==> src/rtl/buffer_rx.sv <==
// Receive decoder for the 2-bit buffer symbol stream; assembles MSB-first words.
// Optional even-parity trailer symbol enabled by BUFFER_RX_PARITY_EN.
module buffer_rx #(
    parameter int DATA_W  = 8,
    parameter int MAX_GAP = 3
) (
    input  logic              clk,
    input  logic              reset,
    input  logic [1:0]        in,
    output logic [DATA_W-1:0] word,
    output logic              valid,
    output logic              err,
    output logic [1:0]        err_code,
    output logic              busy,
    output logic [7:0]        frame_cnt
);

    localparam int CW = $clog2(DATA_W + 1);
    localparam int GW = $clog2(MAX_GAP + 1);

    localparam logic [1:0] SYM_IDLE = 2'b00;
    localparam logic [1:0] SYM_ILL  = 2'b01;

    localparam logic [1:0] E_NONE = 2'b00;
    localparam logic [1:0] E_ILL  = 2'b01;
    localparam logic [1:0] E_GAP  = 2'b10;
`ifdef BUFFER_RX_PARITY_EN
    localparam logic [1:0] E_PAR  = 2'b11;
`endif

`ifdef BUFFER_RX_PARITY_EN
    typedef enum logic [1:0] {
        IDLE = 2'b00,
        RECV = 2'b01,
        PAR  = 2'b10
    } state_t;
`else
    typedef enum logic [1:0] {
        IDLE = 2'b00,
        RECV = 2'b01
    } state_t;
`endif

    state_t            state, state_n;
    logic [DATA_W-1:0] sr, sr_n;
    logic [CW-1:0]     bitcnt, bitcnt_n;
    logic [GW-1:0]     gap, gap_n;
    logic [DATA_W-1:0] word_n;
    logic              valid_n;
    logic              err_n;
    logic [1:0]        code_n;
    logic [7:0]        cnt_n;
    logic [DATA_W-1:0] shifted;

    assign shifted = {sr[DATA_W-2:0], in[0]};
    assign busy    = (state != IDLE);

    always_comb begin
        state_n  = state;
        sr_n     = sr;
        bitcnt_n = bitcnt;
        gap_n    = gap;
        word_n   = word;
        valid_n  = 1'b0;
        err_n    = 1'b0;
        code_n   = E_NONE;
        cnt_n    = frame_cnt;

        unique case (state)
            IDLE: begin
                if (in == SYM_ILL) begin
                    err_n  = 1'b1;
                    code_n = E_ILL;
                end else if (in[1]) begin
                    sr_n     = {{(DATA_W-1){1'b0}}, in[0]};
                    bitcnt_n = CW'(1);
                    gap_n    = '0;
                    state_n  = RECV;
                end
            end
            RECV: begin
                if (in[1]) begin
                    sr_n     = shifted;
                    bitcnt_n = bitcnt + CW'(1);
                    gap_n    = '0;
                    if (bitcnt_n == CW'(DATA_W)) begin
`ifdef BUFFER_RX_PARITY_EN
                        state_n = PAR;
`else
                        word_n   = shifted;
                        valid_n  = 1'b1;
                        cnt_n    = frame_cnt + 8'd1;
                        bitcnt_n = '0;
                        state_n  = IDLE;
`endif
                    end
                end
            end
`ifdef BUFFER_RX_PARITY_EN
            PAR: begin
                if (in[1]) begin
                    // even parity: data bits xor parity bit must be zero
                    if ((^sr ^ in[0]) == 1'b0) begin
                        word_n  = sr;
                        valid_n = 1'b1;
                        cnt_n   = frame_cnt + 8'd1;
                    end else begin
                        err_n  = 1'b1;
                        code_n = E_PAR;
                    end
                    bitcnt_n = '0;
                    gap_n    = '0;
                    state_n  = IDLE;
                end
            end
`endif
            default: state_n = IDLE;
        endcase

        // gap and illegal handling shared by every in-frame state
        if (state != IDLE && !in[1]) begin
            if (in == SYM_IDLE) begin
                gap_n = gap + GW'(1);
                if (gap_n == GW'(MAX_GAP)) begin
                    err_n  = 1'b1;
                    code_n = E_GAP;
                end
            end else begin
                err_n  = 1'b1;
                code_n = E_ILL;
            end
            if (err_n) begin
                sr_n     = '0;
                bitcnt_n = '0;
                gap_n    = '0;
                state_n  = IDLE;
            end
        end
    end

    always_ff @(posedge clk) begin
        if (reset) begin
            state     <= IDLE;
            sr        <= '0;
            bitcnt    <= '0;
            gap       <= '0;
            word      <= '0;
            valid     <= 1'b0;
            err       <= 1'b0;
            err_code  <= E_NONE;
            frame_cnt <= 8'd0;
        end else begin
            state     <= state_n;
            sr        <= sr_n;
            bitcnt    <= bitcnt_n;
            gap       <= gap_n;
            word      <= word_n;
            valid     <= valid_n;
            err       <= err_n;
            err_code  <= code_n;
            frame_cnt <= cnt_n;
        end
    end

endmodule

==> config.mk <==
export PLATFORM = asap7
export DESIGN_NAME = buffer_rx
export DESIGN_NICKNAME = d
export VERILOG_FILES = /design/src/rtl/buffer_rx.sv
export SDC_FILE = /design/constraint.sdc
export NUM_CORES = 1
export LEC_CHECK = 0
export BUFFER_PORTS_ARGS = -buffer_cell BUFx2_ASAP7_75t_R
export CAP_MARGIN = 10
export CORE_MARGIN = 1
export CORE_UTILIZATION = 26
export CORNER = BC
export CTS_BUF_LIST = BUFx8_ASAP7_75t_R
export DETAILED_ROUTE_END_ITERATION = 7
export PLACE_DENSITY_LB_ADDON = 0.12
export REMOVE_ABC_BUFFERS = 1
export SLEW_MARGIN = 20
export SYNTH_ARGS = -nofsm -noshare
export SYNTH_HDL_FRONTEND = slang
export SYNTH_SLANG_ARGS = --single-unit
==> constraint.sdc <==
# times in ps, capacitances in fF
create_clock -name clk -period 200 [get_ports clk]
set_clock_uncertainty 10 [all_clocks]
set_input_delay 10 -clock clk [delete_from_list [all_inputs] [get_ports clk]]
set_output_delay 10 -clock clk [all_outputs]
set_load 2 [all_outputs]
==> results.yml, run 1 <==
status:
  status: "finished, final reports clean"
setup_path:
  crit_slowest_cell: "OR4x1"
  slowest_delay_ps: 47
  crit_fanout: 9
  crit_type: "flip-flop to flip-flop"
  cp-end-kind: "flip-flop"
  r2r_slack_ps: 14
  required_ps: 222
  crit_path_cell_trace: "OR3x1 > OR4x1 > OR5x1 > AND3x2"
  cp-start-kind: "flip-flop"
  arrival_ps: 208
placed_design:
  gp_congestion: 0.489
  dp_cells: 260
  placed_area_sq_um: 25.9
  dp_hpwl_um: 303
  portBuffers: 24
clock_tree:
  cts_setup_buffers: 0
  cts.sinks: 34
  holdBufCountCts: 5
  cts_root_buffer: "BUFx8"
  clk_latency_ps: 35
  cts.htree.levels: 2
  cts_buffers: 5
  clk_pin_slew_ps: 11
  cts_buffer_depth: 2
  post_cts_resized: 0
  cts_tree: "done"
routing:
  drc: 0
  dr_total_vias: 1511
  finalWirelength_um: 405
  drt-initial-drc-count: 36
  m2Wirelength_um: 165
  wl_per_cell_um: 1.49
  wl_m4_um: 27
  antenna_left: 0
  vias_per_cell: 5.56
  first_pass_iters: 2
  dr_wl_m3_um: 202
timing:
  rsz0062_at_grt: "no"
  setup_viol: 0
  slew_viol_final: 0
  hold_viol: 0
  period_share_pct: 93.1
  tightest_slew_ps: 77.1
  min_period_ps: 186
  max_freq_mhz: 5370
  timing.slew.headroom_pct: 75.9
synthesis:
  yosysUniqueCellTypes: 27
  yosys_warnings: 1
  ys_seq_area_share_pct: 44.3
  syn_inst: 170
  synth-seq-cells: 34
  syn_area_sq_um: 22.4
  avgSynthCellArea_sq_um: 0.132
cells_and_area:
  final_util_pct: 32.1
  register_area_sq_um: 9.91
  multi_input_area_sq_um: 10.3
  final_cells: 272
  drive_above_1_share_pct: 42.2
  fin_nets: 208
  area_delta_synth_final_pct: 21.7
  n_fill_cell: 423
  stdcell_area_sq_um: 27.2
  n_antenna_cell: 0
power:
  p_leak_uw: 0.0170
  ir_drop_v: 0.00386
  powerDensity_mw_per_mm2: 18300
min_path:
  hold_class: "primary input to flip-flop"
floorplanning:
  row_count: 34
  die-area_sq_um: 127
  coreArea_sq_um: 84.8
  start_util_pct: 26.4
  dieHeight_um: 11.3
  die_w_um: 11.3
  boundaryPins: 25
run:
  max_cap_viol_count: 0
global_route:
  grt_start_max_net_pins: 18
  first_global_vias: 1523
  overflow: 0
  grt_first_pass_wirelength_um: 674
  grt.total_usage_pct: 4.20
layout make-up:
type | count | share of cell area, %
Inverter | 30 | 4.87
Clock inverter | 2 | 0.321
Timing Repair Buffer | 36 | 10.0
Sequential cell | 34 | 36.4
Tap cell | 68 | 7.28
Multi-Input combinational cell | 97 | 37.9
Clock buffer | 5 | 3.21
state kept, by name, indices dropped and copies added (netlist names):
| name | flops |
|---|---|
| err | 1 |
| err_code | 2 |
| gap | 2 |
| frame_cnt | 8 |
| word | 8 |
| bitcnt | 4 |
| sr | 7 |
| state | 1 |
| valid | 1 |
where the power goes:
group | switching (uW) | total (uW) | internal (uW) | leakage (uW)
combinational | 18.5 | 31.1 | 12.6 | 0.0106
sequential | 2.72 | 263 | 260 | 0.00559
clock | 87.5 | 203 | 115 | 0.000794
routing by layer:
metal	part of all wire [%]	vias up	global-route usage (%)
M1	-	635	-
M5	2.5	0	1.31
M7	0	-	0
M3	50	58	8.80
M6	0	0	0
M4	6.7	19	1.78
M2	41	799	8.55
layout by cell type, fill, tap and decap left out, types with 5 or more instances in the layout:
| master | count |
|---|---|
| OR3x1 | 10 |
| AND3x1 | 5 |
| BUFx8 | 5 |
| OA21x2 | 10 |
| NAND2x1 | 9 |
| DFFHQNx1 | 34 |
| AO21x1 | 7 |
| AND2x2 | 6 |
| NOR2x1 | 14 |
| INVx1 | 31 |
| OA211x2 | 12 |
| BUFx2 | 29 |
| BUFx3 | 7 |
stage by stage:
step                      hold WS [ps]  setup WS [ps]  total power, uW  setup TNS, ps
after CTS                         1.54           14.8              500              0
after detailed placement          23.4           9.90              300              0
after global routing              2.09           9.24              510              0
final                             1.85           13.8              497              0
after floorplan                   2.95          -19.2              289          -95.1
after global placement            23.4           11.6              300              0
logic make-up after synthesis:
group | share of synthesized area, %
flip-flops | 44.3
AO/OA/AOI/OAI | 19.2
AND/OR/NAND/NOR | 26.1
XOR/XNOR | 0.717
buffers and inverters | 9.58
worst max-delay path, delay by kind of cell (launching register included):
kind	cells	cell delay, ps
DFF	1	46
and+or+nand+nor	4	125
worst paths after layout:
kind,start,end,cells after the start
worst max-delay path,bitcnt[1]$_SDFF_PP0_,frame_cnt[7]$_SDFFE_PP0P_,4
worst min-delay path,reset,frame_cnt[2]$_SDFFE_PP0P_,4
worst max register to register,bitcnt[1]$_SDFF_PP0_,frame_cnt[7]$_SDFFE_PP0P_,4
worst min register to register,bitcnt[3]$_SDFF_PP0_,bitcnt[3]$_SDFF_PP0_,2
Yosys cell counts:
cell type | instances | share of area, %
OR5x1 | 2 | 1.0
AND3x2 | 4 | 1.8
AND5x2 | 1 | 1.3
OA211x2 | 12 | 6.3
AND2x2 | 6 | 2.3
AO21x1 | 7 | 2.7
AO31x2 | 4 | 4.2
OA31x2 | 1 | 0.98
OR3x1 | 10 | 3.9
BUFx6f | 2 | 1.3
XNOR2x2 | 1 | 0.72
INVx1 | 29 | 5.7
AND4x1 | 1 | 0.46
AOI21x1 | 1 | 0.52
AND3x1 | 5 | 2.0
OR2x2 | 2 | 0.78
OR4x2 | 2 | 1.0
INVx2 | 1 | 0.26
OR4x1 | 2 | 0.91
AND5x1 | 2 | 1.0
OA21x2 | 10 | 4.6
NAND2x1 | 9 | 3.5
DFFHQNx1 | 34 | 44
BUFx3 | 1 | 0.39
BUFx2 | 6 | 2.0
NOR2x1 | 14 | 5.5
AND4x2 | 1 | 0.52
No activity file was read; power rests on OpenSTA's default activity.
==> inputs of run 2 (changes only) <==
==> constraint.sdc (replaced) <==
# times in ps, capacitances in fF
create_clock -name clk -period 200 [get_ports clk]
set_clock_uncertainty 10 [all_clocks]
set_input_delay 30 -clock clk [delete_from_list [all_inputs] [get_ports clk]]
set_output_delay 30 -clock clk [all_outputs]
set_load 2 [all_outputs]
==> results.yml, run 2 (synthesis results as in run 1) <==
placed_design:
  dp_slack_ps: 9.70
  gp_congestion: 0.501
  dp_hpwl_um: 316
  portBuffers: 24
clock_tree:
  clk_latency_ps: 36
  post_cts_resized: 0
  cts_root_buffer: "BUFx8"
  holdBufCountCts: 0
  cts_tree: "done"
  cts.htree.levels: 2
  cts_buffer_depth: 2
  cts.sinks: 34
  cts_buffers: 5
  clk_pin_slew_ps: 11
  cts_setup_buffers: 0
routing:
  drc: 0
  wl_per_cell_um: 1.56
  antenna_left: 0
  wl_m4_um: 32
  dr_wl_m3_um: 198
  dr_total_vias: 1514
  first_pass_iters: 4
  drt-initial-drc-count: 23
  vias_per_cell: 5.61
  m2Wirelength_um: 174
  finalWirelength_um: 422
timing:
  period_share_pct: 94.2
  min_period_ps: 188
  final.setup.tns_ps: 0
  tightest_slew_ps: 55.1
  rsz0062_at_grt: "no"
  max_freq_mhz: 5310
  slew_viol_final: 0
  hold_viol: 0
  timing.slew.headroom_pct: 82.8
  setup_viol: 0
  worst_hold_slack_ps: 5.24
  setup_ws_ps: 11.6
setup_path:
  crit_fanout: 9
  cp-end-kind: "flip-flop"
  cp-start-kind: "flip-flop"
  crit_slowest_cell: "OR4x1"
  worst_path_dominant_cell_family: "simple AND/OR/NAND/NOR gates"
  slowest_delay_ps: 47
  arrival_ps: 210
  required_ps: 222
  path_buf_inv: 0
  crit_path_cell_trace: "OR3x1 > OR4x1 > OR5x1 > AND3x2"
  crit_type: "flip-flop to flip-flop"
cells_and_area:
  layout_commonest_cell: "DFFHQNx1"
  area_delta_synth_final_pct: 21.7
  n_antenna_cell: 0
  reg_top3: "frame_cnt (8), word (8), sr (7)"
  drive_above_1_share_pct: 42.1
  final_util_pct: 32.1
  final_cell_mix: "34 x DFFHQNx1, 30 x INVx1, 24 x BUFx2"
  fin_nets: 205
power:
  p_leak_uw: 0.0170
  powerDensity_mw_per_mm2: 19300
  ir_drop_v: 0.00400
global_route:
  grt_start_max_net_pins: 14
  overflow: 0
  grt.total_usage_pct: 4.26
  grt_first_pass_wirelength_um: 678
  first_global_vias: 1428
status:
  status: "finished, final reports clean"
floorplanning:
  dieHeight_um: 11.3
  die-area_sq_um: 127
  boundaryPins: 25
  start_util_pct: 26.4
  coreArea_sq_um: 84.8
  die_w_um: 11.3
  row_count: 34
run:
  max_cap_viol_count: 0
min_path:
  hold_class: "primary input to flip-flop"
[run 2: cell count changes in the layout (fill, tap and decap cells not counted), sizes merged]
cell | previous run | this run
BUF | 41 | 39
[run 2: final cells by class]
type	instances	area [sq um]
timing repair buffer	33	2.54
clock buffer	6	1.05
fill	401	57.5
tap	68	1.98
clock inverter	2	0.102
sequential	34	9.91
multi-input combinational	97	10.3
inverter	30	1.33
[run 2: per-stage QoR]
| stage | power [uW] | std cells | cell area, sq um |
|---|---|---|---|
| after floorplan | 289 | 161 | 21.5 |
| after global placement | 301 | 262 | 26.1 |
| after detailed placement | 302 | 262 | 26.1 |
| after CTS | 529 | 270 | 27.2 |
| after global routing | 540 | 270 | 27.2 |
| final | 524 | 270 | 27.2 |
[run 2: worst paths after layout]
path	startpoint	end	slack (ps)	cells past startpoint
min	in[0]	err_code[0]$_SDFF_PP0_	5	2
max reg2reg	bitcnt[1]$_SDFF_PP0_	frame_cnt[7]$_SDFFE_PP0P_	12	4
max	bitcnt[1]$_SDFF_PP0_	frame_cnt[7]$_SDFFE_PP0P_	12	4
min reg2reg	bitcnt[3]$_SDFF_PP0_	bitcnt[3]$_SDFF_PP0_	36	2
[run 2: power breakdown]
part	internal, uW	switching (uW)
sequential	260	2.84
combinational	12.2	18.5
clock	138	92.4
[run 2: layer usage]
metal	GRT usage [%]	up-vias	share of wire [%]
M1	-	630	-
M2	9.25	787	41
M3	8.18	77	47
M4	1.91	20	7.6
M5	1.54	0	3.8
M6	0	0	0
M7	0	-	0
[run 2: worst register-to-register path: cells and delay by family, from the launching register on]
family	cells	stage delay, ps
and+or+nand+nor	4	128
DFF	1	46
==> inputs of run 3 (changes only) <==
--- a/config.mk
+++ b/config.mk
@@ -12,7 +12,7 @@
 export CORNER = BC
 export CTS_BUF_LIST = BUFx8_ASAP7_75t_R
 export DETAILED_ROUTE_END_ITERATION = 7
-export PLACE_DENSITY_LB_ADDON = 0.12
+export PLACE_DENSITY = 0.52
 export REMOVE_ABC_BUFFERS = 1
 export SLEW_MARGIN = 20
 export SYNTH_ARGS = -nofsm -noshare
==> results.yml, run 3 (synthesis results as in run 1) <==
cells_and_area:
  n_antenna_cell: 0
  drive_above_1_share_pct: 41.8
  area_delta_synth_final_pct: 21.6
  fin_nets: 204
  final_cell_mix: "34 x DFFHQNx1, 30 x INVx1, 24 x BUFx2"
  stdcell_area_sq_um: 27.2
  layout_commonest_cell: "DFFHQNx1"
  n_fill_cell: 418
  reg_top3: "frame_cnt (8), word (8), sr (7)"
floorplanning:
  die_w_um: 11.3
  dieHeight_um: 11.3
  coreArea_sq_um: 84.8
  start_util_pct: 26.4
  row_count: 34
  die-area_sq_um: 127
  boundaryPins: 25
clock_tree:
  post_cts_resized: 0
  cts.sinks: 34
  cts_setup_buffers: 0
  clk_latency_ps: 36
  clk_pin_slew_ps: 11
  holdBufCountCts: 0
  cts_tree: "done"
  cts_root_buffer: "BUFx8"
  cts.htree.levels: 2
  cts_buffer_depth: 2
  cts_buffers: 5
placed_design:
  portBuffers: 24
  dp_slack_ps: 16.8
  dp_hpwl_um: 293
  placed_area_sq_um: 26.0
  gp_congestion: 0.507
setup_path:
  crit_slowest_cell: "OR4x1"
  arrival_ps: 207
  crit_path_cell_trace: "OR3x1 > OR4x1 > OR5x1 > AND3x2"
  cp-start-kind: "flip-flop"
  crit_type: "flip-flop to flip-flop"
  crit_fanout: 9
  cp-end-kind: "flip-flop"
  required_ps: 221
  slowest_delay_ps: 46
power:
  power_frac_clock_pct: 44.2
  powerDensity_mw_per_mm2: 19300
  p_leak_uw: 0.0171
  power.internal_uw: 410
  switching_share_pct: 21.8
  power_frac_comb_pct: 5.6
  ir_drop_v: 0.00368
  seqPwrFrac_pct: 50.2
  power_uw: 524
  power.switching_uw: 114
routing:
  first_pass_iters: 2
  dr_total_vias: 1459
  finalWirelength_um: 393
  antenna_left: 0
  vias_per_cell: 5.42
  drt-initial-drc-count: 33
  drc: 0
  wl_per_cell_um: 1.46
timing:
  worst_hold_slack_ps: 5.11
  timing.slew.headroom_pct: 83.1
  setup_ws_ps: 14.3
  max_freq_mhz: 5390
  min_period_ps: 186
  rsz0062_at_grt: "no"
  slew_viol_final: 0
  period_share_pct: 92.8
  setup_viol: 0
  hold_viol: 0
  tightest_slew_ps: 53.9
global_route:
  overflow: 0
  grt.total_usage_pct: 4.15
  grt_first_pass_wirelength_um: 658
  grt_start_max_net_pins: 15
  first_global_vias: 1415
status:
  status: "finished, final reports clean"
min_path:
  hold_class: "primary input to flip-flop"
run:
  max_cap_viol_count: 0
[run 3: worst paths after layout]
| check | start | endpoint | slack, ps | cells past startpoint |
|---|---|---|---|---|
| hold reg to reg | bitcnt[3]$_SDFF_PP0_ | bitcnt[3]$_SDFF_PP0_ | 36 | 2 |
| setup reg to reg | bitcnt[1]$_SDFF_PP0_ | frame_cnt[7]$_SDFFE_PP0P_ | 14 | 4 |
| setup / recovery | bitcnt[1]$_SDFF_PP0_ | frame_cnt[7]$_SDFFE_PP0P_ | 14 | 4 |
| hold / removal | in[0] | err_code[0]$_SDFF_PP0_ | 5 | 2 |
[run 3: stage by stage]
stage	setup TNS (ps)	util [%]	cells
2_1_floorplan	-95.1	-	161
3_3_place_gp	0	30.7	261
3_5_place_dp	0	30.7	261
4_1_cts	0	32.1	269
5_1_grt	0	32.1	269
6_report	0	32.1	269
[run 3: critical path: cells and delay by family, from the launching register on]
family,cells,cell delay [ps]
flops,1,46
simple gates,4,123
[run 3: power by group through the flow]
stage | combinational [uW] | sequential (uW) | clock [uW]
6_report | 29.5 | 263 | 231
5_1_grt | 31.3 | 263 | 245
4_1_cts | 29.9 | 263 | 235
3_5_place_dp | 29.8 | 271 | 0
3_3_place_gp | 30.0 | 271 | 0
2_1_floorplan | 17.2 | 272 | 0
[run 3: final cells by class]
| class | instances | area, sq um | area share (%) |
|---|---|---|---|
| multi-input cells | 97 | 10.3 | 37.9 |
| flip-flops and latches | 34 | 9.91 | 36.5 |
| repair buffers | 32 | 2.51 | 9.22 |
| well taps | 68 | 1.98 | 7.29 |
| inverters | 30 | 1.33 | 4.88 |
| clock buffers | 6 | 1.05 | 3.86 |
| clock inverters | 2 | 0.102 | 0.375 |
[run 3: routing by layer]
layer / share of wire, % / vias to the layer above / wire, um / global-route usage (%)
M1: - / 628 / - / -
M2: 46 / 756 / 180 / 9.86
M3: 43 / 53 / 169 / 6.87
M4: 6.4 / 22 / 25 / 2.03
M5: 4.6 / 0 / 18 / 1.81
M6: 0 / 0 / 0 / 0
M7: 0 / - / 0 / 0
